Note: the PDK is modified. The flow below ran on ASAP7 with modified .lib files, in which the cells' delays, pin capacitances and power were randomly rescaled. The results are therefore not those of the original ASAP7. The other PDK files (.lef, .gds, wire RC) are unchanged.

## config.mk

```make
export PLATFORM = asap7
export DESIGN_NAME = i2c_target
export DESIGN_NICKNAME = d
export VERILOG_FILES = /design/src/rtl/i2c_pkg.sv /design/src/rtl/i2c_pin_sync.sv /design/src/rtl/i2c_target.sv
export SDC_FILE = /design/constraint.sdc
export NUM_CORES = 1
export LEC_CHECK = 0
export BC_NLDM_LIB_FILES = /design/modified/asap7sc7p5t_AO_RVT_FF_nldm_211120.lib /design/modified/asap7sc7p5t_INVBUF_RVT_FF_nldm_220122.lib /design/modified/asap7sc7p5t_OA_RVT_FF_nldm_211120.lib /design/modified/asap7sc7p5t_SIMPLE_RVT_FF_nldm_211120.lib /design/modified/asap7sc7p5t_SEQ_RVT_FF_nldm_220123.lib
export BUFFER_PORTS_ARGS = -buffer_cell BUFx2_ASAP7_75t_R
export CAP_MARGIN = 25
export CORE_AREA = 2 2 15 8.8
export CORNER = BC
export CTS_BUF_LIST = BUFx16f_ASAP7_75t_R
export DETAILED_ROUTE_END_ITERATION = 10
export DIE_AREA = 0 0 17 10.8
export SLEW_MARGIN = 20
export SYNTH_ARGS = -nofsm -noshare
export SYNTH_HDL_FRONTEND = slang
export SYNTH_SLANG_ARGS = --single-unit
export TNS_END_PERCENT = 1
```

## constraint.sdc

```tcl
# times in ps, capacitances in fF
create_clock -name clk -period 444 [get_ports clk]
set_input_delay 44.4 -clock clk [delete_from_list [all_inputs] [get_ports clk]]
set_output_delay 44.4 -clock clk [all_outputs]
set_load 5 [all_outputs]
```

## src/rtl/i2c_pkg.sv

```systemverilog
`timescale 1ns/1ps
`default_nettype none
// ============================================================================
//  Module   : i2c_pkg
//  Purpose  : Shared types and constants for the I2C target block.
//  Revision : 1.0  initial release
// ============================================================================
package i2c_pkg;

    localparam int I2C_ADDR_W = 7;

    // Bit counter value reached once a full byte has been shifted.
    localparam logic [3:0] BIT_LAST = 4'd8;

    typedef enum logic [2:0] {
        ST_IDLE      = 3'd0,
        ST_ADDR      = 3'd1,
        ST_ADDR_ACK  = 3'd2,
        ST_RX        = 3'd3,
        ST_RX_ACK    = 3'd4,
        ST_TX        = 3'd5,
        ST_TX_ACK    = 3'd6,
        ST_WAIT_STOP = 3'd7
    } TGT_STATES_t;

endpackage
`default_nettype wire

```

## src/rtl/i2c_pin_sync.sv

```systemverilog
`timescale 1ns/1ps
`default_nettype none
// ============================================================================
//  Module   : i2c_pin_sync
//  Purpose  : Synchroniser chain plus history flop and edge detect for one
//             bus line. Idle-high lines, so everything resets to 1.
//  Revision : 1.0  initial release
// ============================================================================
module i2c_pin_sync #(
    parameter int SYNC_STAGES = 2
) (
    input  logic clk,
    input  logic rst_n,
    input  logic pin_i,
    output logic level_o,
    output logic rise_o,
    output logic fall_o
);

    logic [SYNC_STAGES-1:0] sync_q;
    logic                   hist_q;

    // Move the raw pin through the synchroniser and keep the previous level
    always_ff @(posedge clk or negedge rst_n) begin
        if (!rst_n) begin
            sync_q <= '1;
            hist_q <= 1'b1;
        end else begin
            sync_q[0] <= pin_i;
            for (int i = 1; i < SYNC_STAGES; i++) begin
                sync_q[i] <= sync_q[i-1];
            end
            hist_q <= sync_q[SYNC_STAGES-1];
        end
    end

    assign level_o = sync_q[SYNC_STAGES-1];
    assign rise_o  = sync_q[SYNC_STAGES-1] & ~hist_q;
    assign fall_o  = ~sync_q[SYNC_STAGES-1] & hist_q;

endmodule
`default_nettype wire

```

## src/rtl/i2c_target.sv

```systemverilog
`timescale 1ns/1ps
`default_nettype none
// ============================================================================
//  Module   : i2c_target
//  Purpose  : 7-bit address I2C target with one-byte rx/tx buffering.
//             SDA is driven only after a detected SCL falling edge; SCL is
//             never stretched.
//  Revision : 1.0  initial release
// ============================================================================
module i2c_target
    import i2c_pkg::*;
#(
    parameter int SYNC_STAGES = 2
) (
    input  logic                  clk,
    input  logic                  rst_n,
    input  logic                  enable,
    input  logic [I2C_ADDR_W-1:0] ownAddr,
    input  logic                  rxAckEn,
    input  logic [7:0]            txBuffer,
    output logic                  txLoad,
    output logic [7:0]            rxBuffer,
    output logic                  rxValid,
    output logic                  busy,
    output logic                  addressed,
    output logic                  readMode,
    output logic                  nack,
    input  logic                  I2C_SDA_i,
    input  logic                  I2C_SCL_i,
    output logic                  I2C_SDA_o,
    output logic                  I2C_SCL_o
);

    logic sdaLevel, sdaRise, sdaFall;
    logic sclLevel, sclRise, sclFall;
    logic startDet, stopDet;

    TGT_STATES_t state_q;
    logic [3:0]  bitCnt_q;
    logic [7:0]  shift_q;
    logic        sdaOut_q;
    logic        addressed_q;
    logic        readMode_q;
    logic        nack_q;
    logic [7:0]  rxBuffer_q;
    logic        rxValid_q;
    logic        txLoad_q;

    i2c_pin_sync #(.SYNC_STAGES(SYNC_STAGES)) u_sync_sda (
        .clk     (clk),
        .rst_n   (rst_n),
        .pin_i   (I2C_SDA_i),
        .level_o (sdaLevel),
        .rise_o  (sdaRise),
        .fall_o  (sdaFall)
    );

    i2c_pin_sync #(.SYNC_STAGES(SYNC_STAGES)) u_sync_scl (
        .clk     (clk),
        .rst_n   (rst_n),
        .pin_i   (I2C_SCL_i),
        .level_o (sclLevel),
        .rise_o  (sclRise),
        .fall_o  (sclFall)
    );

    assign startDet = sdaFall & sclLevel;
    assign stopDet  = sdaRise & sclLevel;

    // Protocol FSM: bus conditions first, then SCL rising (sample), then SCL falling (drive)
    always_ff @(posedge clk or negedge rst_n) begin
        if (!rst_n) begin
            state_q     <= ST_IDLE;
            bitCnt_q    <= '0;
            shift_q     <= '0;
            sdaOut_q    <= 1'b1;
            addressed_q <= 1'b0;
            readMode_q  <= 1'b0;
            nack_q      <= 1'b0;
            rxBuffer_q  <= '0;
            rxValid_q   <= 1'b0;
            txLoad_q    <= 1'b0;
        end else begin
            rxValid_q <= 1'b0;
            txLoad_q  <= 1'b0;
            if (!enable) begin
                state_q     <= ST_IDLE;
                sdaOut_q    <= 1'b1;
                addressed_q <= 1'b0;
            end else if (startDet) begin
                state_q  <= ST_ADDR;
                bitCnt_q <= '0;
                sdaOut_q <= 1'b1;
            end else if (stopDet) begin
                state_q     <= ST_IDLE;
                sdaOut_q    <= 1'b1;
                addressed_q <= 1'b0;
            end else if (sclRise) begin
                case (state_q)
                    ST_ADDR, ST_RX: begin
                        if (bitCnt_q != BIT_LAST) begin
                            shift_q  <= {shift_q[6:0], sdaLevel};
                            bitCnt_q <= bitCnt_q + 4'd1;
                        end
                    end
                    ST_TX_ACK: begin
                        if (sdaLevel) begin
                            nack_q  <= 1'b1;
                            state_q <= ST_WAIT_STOP;
                        end else begin
                            state_q  <= ST_TX;
                            bitCnt_q <= '0;
                        end
                    end
                    default: ;
                endcase
            end else if (sclFall) begin
                case (state_q)
                    ST_ADDR: begin
                        if (bitCnt_q == BIT_LAST) begin
                            bitCnt_q <= '0;
                            if (shift_q[7:1] == ownAddr) begin
                                state_q     <= ST_ADDR_ACK;
                                addressed_q <= 1'b1;
                                readMode_q  <= shift_q[0];
                                nack_q      <= 1'b0;
                                sdaOut_q    <= 1'b0;
                            end else begin
                                state_q  <= ST_WAIT_STOP;
                                sdaOut_q <= 1'b1;
                            end
                        end
                    end
                    ST_ADDR_ACK: begin
                        if (readMode_q) begin
                            state_q  <= ST_TX;
                            shift_q  <= {txBuffer[6:0], 1'b0};
                            sdaOut_q <= txBuffer[7];
                            txLoad_q <= 1'b1;
                            bitCnt_q <= 4'd1;
                        end else begin
                            state_q  <= ST_RX;
                            sdaOut_q <= 1'b1;
                            bitCnt_q <= '0;
                        end
                    end
                    ST_RX: begin
                        if (bitCnt_q == BIT_LAST) begin
                            state_q    <= ST_RX_ACK;
                            rxBuffer_q <= shift_q;
                            rxValid_q  <= 1'b1;
                            sdaOut_q   <= ~rxAckEn;
                        end
                    end
                    ST_RX_ACK: begin
                        // SDA held low during the 9th clock means the byte was ACKed
                        state_q  <= sdaOut_q ? ST_WAIT_STOP : ST_RX;
                        sdaOut_q <= 1'b1;
                        bitCnt_q <= '0;
                    end
                    ST_TX: begin
                        if (bitCnt_q == 4'd0) begin
                            shift_q  <= {txBuffer[6:0], 1'b0};
                            sdaOut_q <= txBuffer[7];
                            txLoad_q <= 1'b1;
                            bitCnt_q <= 4'd1;
                        end else if (bitCnt_q == BIT_LAST) begin
                            state_q  <= ST_TX_ACK;
                            sdaOut_q <= 1'b1;
                        end else begin
                            sdaOut_q <= shift_q[7];
                            shift_q  <= {shift_q[6:0], 1'b0};
                            bitCnt_q <= bitCnt_q + 4'd1;
                        end
                    end
                    default: ;
                endcase
            end
        end
    end

    assign I2C_SDA_o = sdaOut_q;
    assign I2C_SCL_o = 1'b1;
    assign rxBuffer  = rxBuffer_q;
    assign rxValid   = rxValid_q;
    assign txLoad    = txLoad_q;
    assign busy      = (state_q != ST_IDLE);
    assign addressed = addressed_q;
    assign readMode  = readMode_q;
    assign nack      = nack_q;

endmodule
`default_nettype wire
```

## asap7_excerpts/config.mk

```make
# From asap7/config.mk (excerpt)
# A value set with ?= is a default, which the design's own settings replace.
export DONT_USE_CELLS          = *x1p*_ASAP7* *xp*_ASAP7*
export DONT_USE_CELLS          += SDF* ICG*
export IO_PLACER_H             ?= M4
export IO_PLACER_V             ?= M5
export PLACE_DENSITY ?= 0.60
export MIN_ROUTING_LAYER       ?= M2
export MIN_CLK_ROUTING_LAYER   ?= M4
export MAX_ROUTING_LAYER       ?= M7
```

## asap7_excerpts/tech.lef

```lef
# From asap7/lef/asap7_tech_1x_201209.lef (excerpt)
LAYER M1
  TYPE ROUTING ;
  DIRECTION VERTICAL ;
  PITCH 0.036 ;
  WIDTH 0.018 ;
END M1
LAYER M2
  TYPE ROUTING ;
  DIRECTION HORIZONTAL ;
  WIDTH 0.018 ;
  PITCH 0.045 0.036 ;
END M2
LAYER M3
  TYPE ROUTING ;
  DIRECTION VERTICAL ;
  PITCH 0.036 ;
  WIDTH 0.018 ;
END M3
LAYER M4
  TYPE ROUTING ;
  DIRECTION HORIZONTAL ;
  PITCH 0.048 ;
  WIDTH 0.024 ;
END M4
LAYER M5
  TYPE ROUTING ;
  DIRECTION VERTICAL ;
  PITCH 0.048 ;
  WIDTH 0.024 ;
END M5
LAYER M6
  TYPE ROUTING ;
  DIRECTION HORIZONTAL ;
  PITCH 0.064 ;
  WIDTH 0.032 ;
END M6
LAYER M7
  TYPE ROUTING ;
  DIRECTION VERTICAL ;
  PITCH 0.064 ;
  WIDTH 0.032 ;
  TYPE ROUTING ;
  DIRECTION VERTICAL ;
END M7
# From asap7/lef/asap7sc7p5t_28_R_1x_220121a.lef (excerpt)
SITE asap7sc7p5t
  CLASS CORE ;
  SIZE 0.054 BY 0.270 ;
END asap7sc7p5t
```

## asap7_excerpts/setRC.tcl

```tcl
# From asap7/setRC.tcl (excerpt)
# Resistance in kohm and capacitance in fF, per um of wire. Final timing uses extracted values instead.
set_layer_rc -layer M2 -resistance 4.62311E-02 -capacitance 1.84542E-01
set_layer_rc -layer M3 -resistance 3.63251E-02 -capacitance 1.53955E-01
set_layer_rc -layer M4 -resistance 2.03083E-02 -capacitance 1.89434E-01
set_layer_rc -layer M5 -resistance 1.93005E-02 -capacitance 1.71593E-01
set_layer_rc -layer M6 -resistance 1.18619E-02 -capacitance 1.76146E-01
set_layer_rc -layer M7 -resistance 1.25311E-02 -capacitance 1.47030E-01
set_wire_rc -signal -resistance 3.23151E-02 -capacitance 1.73323E-01
set_wire_rc -clock -resistance 5.13971E-02 -capacitance 1.44549E-01
```

## asap7_excerpts/modified/cells.lib

```liberty
/* modified .lib: these are not the original PDK's values */
/* Excerpt of the modified library that the flow read. Cells: for some kinds of gate, the type with
   the most total area after synthesis. Some cells of the worst setup path after layout are
   included. Some of that path's arcs have their delay table, with only the index points near the
   path's slews and loads. Of an arc's conditions, only those that set its delay on the path are
   kept. Further tables are examples, with their first few index points only. Units and nominal
   conditions, the same in each file, are given once. Everything else is left out. */
/* /design/modified/asap7sc7p5t_AO_RVT_FF_nldm_211120.lib (modified) */
library (asap7sc7p5t_AO_RVT_FF_nldm_211120) {
  delay_model : table_lookup;
  capacitive_load_unit (1,ff);
  leakage_power_unit : "1pW";
  time_unit : "1ps";
  voltage_unit : "1V";
  nom_voltage : 0.77;
  lu_table_template (delay_template_7x7_x1) {
    variable_1 : input_net_transition;
    variable_2 : total_output_net_capacitance;
  }
  power_lut_template (power_template_7x7_x1) {
    variable_1 : input_transition_time;
    variable_2 : total_output_net_capacitance;
  }
  cell (AO21x1_ASAP7_75t_R) {
    area : 0.08748;
    leakage_power () {
      value : 147.627;
    }
    pin (Y) {
      direction : output;
      function : "(A1 * A2) + (B)";
      timing () {
        related_pin : "B";
        timing_sense : positive_unate;
        timing_type : combinational;
        when : "(!A1 * A2)";
        cell_rise (delay_template_7x7_x1) {
          index_1 ("80, 160");
          index_2 ("5.76, 11.52, 23.04");
          values ( \
            "27.0716, 39.0649, 62.9728", \
            "30.5911, 42.6008, 66.5156" \
          );
        }
      }
      internal_power () {
        related_pin : "B";
        when : "(!A1 * !A2)";
        rise_power (power_template_7x7_x1) {
          index_1 ("5, 10");
          index_2 ("0.72, 1.44");
          values ( \
            "0.122072, 0.127815", \
            "0.11621, 0.120936" \
          );
        }
      }
    }
    pin (A1) {
      direction : input;
      capacitance : 0.936212;
    }
    pin (A2) {
      direction : input;
      capacitance : 0.957601;
    }
    pin (B) {
      direction : input;
      capacitance : 0.958039;
    }
  }
  cell (AOI21x1_ASAP7_75t_R) {
    area : 0.11664;
    pin (Y) {
      direction : output;
      function : "(!A1 * !B) + (!A2 * !B)";
      timing () {
        related_pin : "A2";
        timing_sense : negative_unate;
        timing_type : combinational;
        cell_rise (delay_template_7x7_x1) {
          index_1 ("10, 20, 40");
          index_2 ("0.72, 1.44");
          values ( \
            "6.93261, 8.42361", \
            "8.36176, 10.0844", \
            "10.4177, 12.5046" \
          );
        }
      }
    }
    pin (A1) {
      direction : input;
      capacitance : 1.87208;
    }
    pin (A2) {
      direction : input;
      capacitance : 1.64555;
    }
    pin (B) {
      direction : input;
      capacitance : 1.87485;
    }
  }
}
/* /design/modified/asap7sc7p5t_INVBUF_RVT_FF_nldm_220122.lib (modified) */
library (asap7sc7p5t_INVBUF_RVT_FF_nldm_211120) {
  lu_table_template (delay_template_7x7_x1) {
    variable_1 : input_net_transition;
    variable_2 : total_output_net_capacitance;
  }
  cell (BUFx12f_ASAP7_75t_R) {
    area : 0.26244;
    leakage_power () {
      value : 714.948;
    }
    pin (Y) {
      direction : output;
      function : "A";
      timing () {
        related_pin : "A";
        timing_sense : positive_unate;
        timing_type : combinational;
        cell_rise (delay_template_7x7_x1) {
          index_1 ("5, 10, 20");
          index_2 ("5.76, 11.52, 23.04");
          values ( \
            "12.9465, 14.9918, 18.5282", \
            "14.6191, 16.6599, 20.1933", \
            "17.3561, 19.4205, 22.9688" \
          );
        }
      }
    }
    pin (A) {
      direction : input;
      capacitance : 3.85059;
    }
  }
  cell (INVx1_ASAP7_75t_R) {
    area : 0.04374;
    leakage_power () {
      value : 36.204;
    }
    pin (Y) {
      direction : output;
      function : "!A";
    }
    pin (A) {
      direction : input;
      capacitance : 0.834134;
    }
  }
  cell (INVx2_ASAP7_75t_R) {
    area : 0.05832;
    pin (Y) {
      direction : output;
      function : "!A";
      timing () {
        related_pin : "A";
        timing_sense : negative_unate;
        timing_type : combinational;
        cell_fall (delay_template_7x7_x1) {
          index_1 ("40, 80, 160");
          index_2 ("11.52, 23.04");
          values ( \
            "28.8734, 43.7129", \
            "37.831, 56.5325", \
            "48.7112, 73.8739" \
          );
        }
      }
    }
    pin (A) {
      direction : input;
      capacitance : 1.61095;
    }
  }
}
/* /design/modified/asap7sc7p5t_OA_RVT_FF_nldm_211120.lib (modified) */
library (asap7sc7p5t_OA_RVT_FF_nldm_211120) {
  lu_table_template (delay_template_7x7_x1) {
    variable_1 : input_net_transition;
    variable_2 : total_output_net_capacitance;
  }
  power_lut_template (power_template_7x7_x1) {
    variable_1 : input_transition_time;
    variable_2 : total_output_net_capacitance;
  }
  cell (OA21x2_ASAP7_75t_R) {
    area : 0.10206;
    leakage_power () {
      value : 259.281;
    }
    pin (Y) {
      direction : output;
      function : "(A1 * B) + (A2 * B)";
      timing () {
        related_pin : "A1";
        timing_sense : positive_unate;
        timing_type : combinational;
        cell_rise (delay_template_7x7_x1) {
          index_1 ("5, 10, 20");
          index_2 ("1.44, 2.88, 5.76");
          values ( \
            "11.8351, 13.75, 17.03", \
            "12.941, 14.8563, 18.1338", \
            "15.0612, 16.9568, 20.2276" \
          );
        }
      }
      internal_power () {
        related_pin : "B";
        when : "(!A1 * A2)";
        rise_power (power_template_7x7_x1) {
          index_1 ("5, 10, 20");
          index_2 ("1.44, 2.88");
          values ( \
            "0.234366, 0.245212", \
            "0.227998, 0.238124", \
            "0.222864, 0.23011" \
          );
        }
      }
    }
    pin (A1) {
      direction : input;
      capacitance : 0.834782;
    }
    pin (A2) {
      direction : input;
      capacitance : 0.875462;
    }
    pin (B) {
      direction : input;
      capacitance : 0.859033;
    }
  }
}
/* /design/modified/asap7sc7p5t_SIMPLE_RVT_FF_nldm_211120.lib (modified) */
library (asap7sc7p5t_SIMPLE_RVT_FF_nldm_250407) {
  lu_table_template (delay_template_7x7) {
    variable_1 : input_net_transition;
    variable_2 : total_output_net_capacitance;
  }
  cell (AND5x1_ASAP7_75t_R) {
    area : 0.11664;
    cell_leakage_power : 84.2067;
    leakage_power () {
      value : 84.2067;
    }
    pin (Y) {
      direction : output;
      function : "(A * B * C * D * E)";
      timing () {
        related_pin : "A";
        timing_sense : positive_unate;
        timing_type : combinational;
        cell_rise (delay_template_7x7) {
          index_1 ("5, 10");
          index_2 ("5.76, 11.52");
          values ( \
            "37.9154, 53.5298", \
            "39.0441, 54.6473" \
          );
        }
      }
    }
    pin (A) {
      direction : input;
      capacitance : 0.718542;
    }
    pin (B) {
      direction : input;
      capacitance : 0.66172;
    }
    pin (C) {
      direction : input;
      capacitance : 0.659925;
    }
    pin (D) {
      direction : input;
      capacitance : 0.659516;
    }
    pin (E) {
      direction : input;
      capacitance : 0.711714;
    }
  }
  cell (NAND3x1_ASAP7_75t_R) {
    area : 0.16038;
    cell_leakage_power : 175.752;
    leakage_power () {
      value : 175.752;
    }
    pin (Y) {
      direction : output;
      function : "(!A) + (!B) + (!C)";
    }
    pin (A) {
      direction : input;
      capacitance : 1.96054;
    }
    pin (B) {
      direction : input;
      capacitance : 1.9071;
    }
    pin (C) {
      direction : input;
      capacitance : 1.84011;
    }
  }
  cell (NAND3x2_ASAP7_75t_R) {
    area : 0.2916;
    pin (Y) {
      direction : output;
      function : "(!A) + (!B) + (!C)";
      timing () {
        related_pin : "A";
        timing_sense : negative_unate;
        timing_type : combinational;
        cell_fall (delay_template_7x7) {
          index_1 ("40, 80");
          index_2 ("11.52, 23.04, 46.08");
          values ( \
            "20.6982, 30.8299, 49.6207", \
            "25.8781, 38.8908, 59.3706" \
          );
        }
      }
    }
    pin (A) {
      direction : input;
      capacitance : 3.98972;
    }
    pin (B) {
      direction : input;
      capacitance : 3.8929;
    }
    pin (C) {
      direction : input;
      capacitance : 3.61187;
    }
  }
  cell (NOR2x1_ASAP7_75t_R) {
    area : 0.08748;
    cell_leakage_power : 66.5157;
    leakage_power () {
      value : 66.5157;
    }
    pin (Y) {
      direction : output;
      function : "(!A * !B)";
      timing () {
        related_pin : "A";
        timing_sense : negative_unate;
        timing_type : combinational;
        cell_rise (delay_template_7x7) {
          index_1 ("5, 10, 20");
          index_2 ("0.72, 1.44, 2.88");
          values ( \
            "6.24663, 7.9858, 11.3874", \
            "7.36866, 9.16334, 12.5819", \
            "8.8142, 10.9539, 14.7526" \
          );
        }
      }
    }
    pin (A) {
      direction : input;
      capacitance : 1.34001;
    }
    pin (B) {
      direction : input;
      capacitance : 1.35815;
    }
  }
  cell (OR4x1_ASAP7_75t_R) {
    area : 0.10206;
    cell_leakage_power : 71.7046;
    leakage_power () {
      value : 71.7046;
    }
    pin (Y) {
      direction : output;
      function : "(A) + (B) + (C) + (D)";
      timing () {
        related_pin : "A";
        timing_sense : positive_unate;
        timing_type : combinational;
        cell_rise (delay_template_7x7) {
          index_1 ("5, 10, 20");
          index_2 ("0.72, 1.44");
          values ( \
            "7.14906, 8.62515", \
            "8.17054, 9.6484", \
            "9.57861, 11.0859" \
          );
        }
      }
    }
    pin (A) {
      direction : input;
      capacitance : 0.702915;
    }
    pin (B) {
      direction : input;
      capacitance : 0.6566;
    }
    pin (C) {
      direction : input;
      capacitance : 0.655197;
    }
    pin (D) {
      direction : input;
      capacitance : 0.674574;
    }
  }
  cell (TIEHIx1_ASAP7_75t_R) {
    area : 0.04374;
    cell_leakage_power : 1.72969;
    leakage_power () {
      value : 1.72969;
    }
    pin (H) {
      direction : output;
      function : "1";
    }
  }
  cell (XNOR2x2_ASAP7_75t_R) {
    area : 0.16038;
    cell_leakage_power : 259.333;
    leakage_power () {
      value : 259.333;
    }
    pin (Y) {
      direction : output;
      function : "(A * B) + (!A * !B)";
      timing () {
        related_pin : "A";
        timing_sense : non_unate;
        timing_type : combinational;
        cell_rise (delay_template_7x7) {
          index_1 ("5, 10, 20");
          index_2 ("1.44, 2.88");
          values ( \
            "22.6015, 25.0729", \
            "23.8609, 26.3382", \
            "26.0651, 28.5393" \
          );
        }
      }
    }
    pin (A) {
      direction : input;
      capacitance : 1.11471;
    }
    pin (B) {
      direction : input;
      capacitance : 1.04477;
    }
  }
}
/* /design/modified/asap7sc7p5t_SEQ_RVT_FF_nldm_220123.lib (modified) */
library (asap7sc7p5t_SEQ_RVT_FF_nldm_220123) {
  lu_table_template (delay_template_7x7) {
    variable_1 : input_net_transition;
    variable_2 : total_output_net_capacitance;
  }
  power_lut_template (passive_power_template_7x1) {
    variable_1 : input_transition_time;
  }
  cell (DFFASRHQNx1_ASAP7_75t_R) {
    area : 0.37908;
    leakage_power () {
      value : 196.391;
    }
    pin (QN) {
      direction : output;
      function : "IQN";
      timing () {
        related_pin : "CLK";
        timing_sense : non_unate;
        timing_type : rising_edge;
        cell_rise (delay_template_7x7) {
          index_1 ("10, 20, 40");
          index_2 ("2.88, 5.76, 11.52");
          values ( \
            "52.6167, 63.2603, 81.4103", \
            "55.5952, 66.2421, 84.3853", \
            "59.9163, 70.5625, 88.6983" \
          );
        }
      }
    }
    pin (CLK) {
      direction : input;
      capacitance : 0.603782;
      internal_power () {
        when : "(!D * !RESETN * !SETN * !QN)";
        rise_power (passive_power_template_7x1) {
          index_1 ("5, 10");
          values ( \
            "0.24753, 0.243948" \
          );
        }
      }
    }
    pin (D) {
      direction : input;
      capacitance : 0.748115;
    }
    pin (RESETN) {
      direction : input;
      capacitance : 0.963491;
    }
    pin (SETN) {
      direction : input;
      capacitance : 1.39735;
    }
    ff (IQN,IQNN) {
      clear : "!SETN";
      clocked_on : "CLK";
      next_state : "!D";
      preset : "!RESETN";
    }
  }
}
```

# results with the modified .lib
Yosys cells after proc, flatten, opt, wreduce, memory -nomap -nowiden
Index checks and enable logic that the tools add are counted.
W data, S select, Z words.

cells by class
  $add $sub $neg = 1
  equal/unequal tests = 39
  reductions and logical operators = 18
  mux-type cells = 77
  bitwise gates (word level) = 14

operators with widths
  kind                  number
  $mux W8               7
  $mux W1               41
  $mux W3               13
  $mux W4               9
  $reduce_and A9 Y1     3
  $ne A6 B6 Y1 const B  4
  $ne A4 B4 Y1 const B  5
  $pmux W4 S4           1
  $pmux W8 S2           1
  $ne A5 B5 Y1 const B  3
  $pmux W3 S5           1
  $reduce_and A7 Y1     2
  $ne A3 B1 Y1 const B  4
  $eq A3 B3 Y1 const B  3
  $ne A9 B1 Y1 const B  1
  $reduce_bool A3 Y1    3
  $ne A2 B1 Y1 const B  4
  $ne A4 B1 Y1 const B  2
  $ne A8 B1 Y1 const B  1
  $not A1 Y1            8
  $pmux W4 S2           1
  $reduce_and A8 Y1     1
  $reduce_bool A2 Y1    4
  $eq A7 B7 Y1          1
  other kinds (19)      26

word-level totals
  logic and storage cells = 163
  flip-flop bits (word level) = 35
  output and inout bits = 16

Logic depth before layout (Yosys ltp)
  depth after elaboration = 9
  depth in mapped cells = 6
  depth with buffers taken out = 5

Modules after synthesis
Synthesis repeated with hierarchy kept, for this count alone.

unflattened totals
  cell total of the unflattened synthesis = 231
  area total of the unflattened synthesis = 31.945 sq um

modules (own cells, without submodules)
  module        instances  area each (sq um)  cells each
  i2c_target    1          28.854             215
  i2c_pin_sync  2          1.545              8

Worst setup path before layout
OpenSTA, ideal clock, no wires.

  path kind = reg-to-reg
  start point = register bitCnt_q[0]
  end point = register rxBuffer_q[7], in the netlist rxBuffer[7]
  cell stages (with the launch flop) = 7
  path buffers = 1
  period minus slack after synthesis = 214.2 ps
  arrival = 198.2 ps
  path slack = 229.8 ps
  cell sequence = DFFASRHQNx1 > AND3x4 > AND2x4 > AND5x2 > BUFx12f > NAND2x1 > OA21x2

on the way
  cells in the longest elaborated chain, start to end = 2

RTL lines
  element                             line               text
  start: declaration                  i2c_target.sv:39   logic [3:0] bitCnt_q;
  start signal: assignment            i2c_target.sv:103  bitCnt_q <= bitCnt_q + 4'd1;
  start signal: assignment            i2c_target.sv:173  bitCnt_q <= bitCnt_q + 4'd1;
  $eq A4 B4 Y1                        i2c_target.sv:148  if (bitCnt_q == BIT_LAST) begin
  $reduce_and A7 Y1 (no source line)  --
  end signal: assignment              i2c_target.sv:150  rxBuffer_q <= shift_q;
  end: declaration                    i2c_target.sv:45   logic [7:0] rxBuffer_q;

Every way passes these cells.
A chain may end at the register's enable or synchronous reset.

Final worst setup path
  start point = register u_sync_scl.sync_q[1]
  end point = register shift_q[7]

on the way
  cells in the longest elaborated chain, start to end = 4
  elaborated cells on any way between the ends = 15
  those cells by class = eq/ne: 4; mux: 1; bitwise: 7; reduce/logical: 3

RTL lines
  element                                                                    line                text
  start: declaration                                                         i2c_pin_sync.sv:20  logic [SYNC_STAGES-1:0] sync_q;
  start signal: indexed assignment                                           i2c_pin_sync.sv:31  sync_q[i] <= sync_q[i-1];
  parallel branches: the longest is 4 deep, another holds $reduce_and A9 Y1  --
  end signal: assignment                                                     i2c_target.sv:102   shift_q <= {shift_q[6:0], sdaLevel};
  end signal: assignment                                                     i2c_target.sv:137   shift_q <= {txBuffer[6:0], 1'b0};
  end signal: assignment                                                     i2c_target.sv:163   shift_q <= {txBuffer[6:0], 1'b0};
  end: declaration                                                           i2c_target.sv:40    logic [7:0] shift_q;

Parallel ways; which one is timed is not known.

Use of the excerpt's cells after synthesis
cells by type
  library cell                   number  total area (sq um)
  DFFASRHQNx1                    35      13.268
  OA21x2                         16      1.633
  AO21x1                         18      1.575
  AOI21x1                        13      1.516
  NAND3x1                        9       1.443
  XNOR2x2                        9       1.443
  INVx1                          30      1.312
  AND5x1                         10      1.166
  OR4x1                          7       0.714
  BUFx12f                        2       0.525
  NOR2x1                         6       0.525
  NAND3x2                        1       0.292
  INVx2                          2       0.117
  TIEHIx1                        1       0.044
  types not in the excerpt (28)  86      9.725
  total                          245     35.298

Cell delays on the worst setup path of the routed design
Loads are pin plus wire capacitance. Wire resistance can move a delay away from a plain table lookup.

launch
  path kind = reg-to-reg
  clock arrival at the launching flip-flop = 39.8 ps

arcs
  library cell  timing arc  edges         wire delay to the input (ps)  slew at the input (ps)  fanout  load capacitance (fF)  arc delay (ps)
  DFFASRHQNx1   CLK to QN   rise to rise  0.0                           10.0                    7       7.19                   67.5
  INVx2         A to Y      rise to fall  0.6                           58.8                    12      12.35                  33.4
  NAND2x1       A to Y      fall to rise  0.4                           47.3                    19      27.03                  73.6
  AO21x1        B to Y      rise to rise  2.3                           145.3                   8       10.29                  39.1
  NAND3x2       A to Y      rise to fall  0.6                           52.7                    8       13.64                  23.5
  AOI21x1       A2 to Y     fall to rise  2.7                           38.7                    1       0.84                   10.6

at the end point
  arrival = 294.1 ps
  data required time = 466.5 ps
  path slack = 172.4 ps

# results with the modified .lib
==> impl_results.md <==
* Status: finished clean
* Die Span Y at 10.8 um
* Core ar. at 83.6 um2
* DR vias/cell at 7.41
* Crit path required time at 467 ps
* Fillers at 464
* Sequential element share of the synthesized area at 37.6%
* Worst skew pair latency at 40 ps
* Synth cell count leaders: DFFASRHQNx1, INVx1, AO21x1
* DR pass1 iterations at 4
* Final setup violation count at 0
* Total wire length at 811 um
* P_leak at 33.8 nW
* Vias in the first global route at 2238
* Initial Util at 42.2%
* Syn-to-layout area delta at 16.9%
* Crit share post-route at 61.2%
* Slew Limit Fails at 0
* Worst vdd ir at 2960 uV
* Total die area at 184 um2
* Port bufs at 35
* RSZ-0062 raised after global routing: false
* Largest net degree at the start of global routing at 36
* Netlist Area Pre-Place at 35.3 um2
* Setup Crit Path Kind: flip-flop to flip-flop
* CTS buffer count at 5
* Hold WC Path Type: input port to flip-flop
* CTS Hold Buffers Added at 0
* Total Routing Usage GR at 5.34%
* DRT iter0 DRCs at 119
* Post-synth top flop: DFFASRHQNx1
* Clk sinks at 35
* Fmax at 3.68 GHz
* TritonCTS clock tree: done
* DP HPWL at 632 um
* Grt ovf at 0
* Syn Area/Cell at 0.144 um2
* Worst slew pin tran at 163 ps
* HP Start: I2C_SCL_i
* Dominant cell by count in the synthesized netlist: DFFASRHQNx1
* Top cells by area, synth: DFFASRHQNx1, OA21x2, AO21x1
* FFs w/ async S/R, synth at 100%
* Final ANT Viol Nets at 0
* Critical path, cell by cell: INVx2 > NAND2x1 > AO21x1 > NAND3x2 > AOI21x1
* Worst Slack Setup Final at 172 ps
* CP Capture Type: flip-flop
* Clock root cell: BUFx16f
* Worst EP arrival at 294 ps
* Crit start category: flip-flop
* Final min period at 272 ps
* YS warnings at 1
* Final Skew at 3.86 ps
* Final Hold Fails at 0
* Worst slack, placed at 179 ps
* Remaining DRCs at 0
* Slowest cell on the critical path: NAND2x1
* Die width at 17 um
* Longest Clk Path Bufs at 2
* Worst slew margin at 49.1%
* Setup slack, reg-to-reg at 172 ps
* Site Rows at 24
* Final #Nets at 333
* Max Cap Viol at 0
* Seq cells post-synth at 35
* Worst r2r src: u_sync_scl.sync_q[1]
* Worst-path fanout max at 19
* Power per Cell Area at 10100 nW/um2
* Synth area leader: DFFASRHQNx1
* # resized after CTS at 0
* Postcts setup bufs at 0
* Fraction of layout cells with a size suffix above 1 at 31.6%
* IO Count at 37
* Synth top area share at 37.6%
* Setup crit start: u_sync_scl.sync_q[1]
* Via Count at 2675
* Antenna Diode Count at 0
* Reg clk slew, reported paths at 10 ps
* Netlist cell types at 42
* Max incr delay on CP at 74 ps
* Final Wtd Congestion at 0.575
* H-tree depth at 2
* Post-DR wirelength/cell at 2.25 um
* Post-synthesis cell count at 245
* Fin Setup TNS at 0 ps
* First-pass GRT wire length at 1220 um
[cell families (layout without fill, tap and decap cells)]
kind of cell              count (synthesis)  in the layout  synth area share [%]
and+or+nand+nor                          87             87                  27.1
AOI/OAI and AO/OA                        70             70                  22.9
buffers and inverters                    42             75                  7.68
DFF                                      35             35                  37.6
xor gates and xnor gates                 10             10                  4.54
other                                     1             36                 0.124
[layout make-up]
cell class              instances  area [um2]  share of cell area [%]
clock buffers                   5        1.60                    3.89
clock inverters                 3       0.175                   0.424
inverters                      32        1.43                    3.46
multi-input cells             167        19.3                    46.7
flip-flops and latches         35        13.3                    32.1
well taps                      48        1.40                    3.39
tie cells                      36        1.57                    3.81
repair buffers                 35        2.55                    6.18
[power by group]
group	internal, W	switching, W	leakage (nW)	total [W]
clock network	0.000123	0.0000648	2.34	0.000187
logic	0.0000549	0.0000608	27.5	0.000116
registers	0.0000769	0.0000353	3.99	0.000112
[sequential cells by signal (all words and copies together) (netlist names)]
register	cells
rxBuffer	8
shift_q	8
bitCnt_q	4
state_q	3
u_sync_scl.sync_q	2
u_sync_sda.sync_q	2
I2C_SDA_o	1
addressed	1
nack	1
readMode	1
rxValid	1
txLoad	1
u_sync_scl.hist_q	1
u_sync_sda.hist_q	1
[metrics by stage]
stage | utilization, % | cell area [um2] | cells | hold WS [ps] | power [W]
final | 49.4 | 41.3 | 361 | 3.43 | 0.000415
after global routing | 49.4 | 41.3 | 361 | 2.43 | 0.000427
after CTS | 49.4 | 41.3 | 361 | 2.86 | 0.000417
after detailed placement | 47.2 | 39.5 | 353 | 35.8 | 0.000228
after global placement | 47.2 | 39.5 | 353 | 35.3 | 0.000228
after floorplan | - | 36.8 | 280 | 16.0 | 0.000209
[final timing paths]
| kind | to | depth (start not counted) |
|---|---|---|
| worst max register to register | shift_q[7] | 5 |
| worst min-delay path | u_sync_scl.sync_q[0] | 1 |
| worst max-delay path | shift_q[7] | 5 |
| worst min register to register | u_sync_scl.sync_q[1] | 1 |
| min in group asynchronous | rxBuffer[2] | 1 |
| max in group asynchronous | u_sync_sda.sync_q[0] | 1 |
[placed cells by master (no fill, tap or decap), drive strengths merged]
cell type  instances
AND2               8
AND3              12
AND4               6
AND5              11
AO21              18
AO211              2
AO22               1
AO221              2
AO32               6
AOI21             13
AOI22              1
AOI221             1
BUF               40
DFFASRHQN         35
INV               35
NAND2             15
NAND3             10
NOR2               6
OA21              16
OA211              6
OA22               2
OA31               2
OR2                2
OR3                7
OR4                8
OR5                2
TIEHI             36
XNOR2              9
XOR2               1
[routing by layer]
metal	up-vias	routed length [um]	global-route usage, %	part of all wire (%)
M7	-	0	0	0
M6	0	0	0	0
M5	0	29	1.30	3.6
M4	28	101	2.28	12
M3	181	301	7.70	37
M2	1480	377	15.0	46
M1	986	-	-	-
[critical path, delay by kind of cell, from the launching register on]
kind	cells	cell delay (ps)
compound gates	2	50
buf+inv	1	33
flops	1	67
simple gates	2	97
Note: power is estimated with default switching activity, not from simulation.
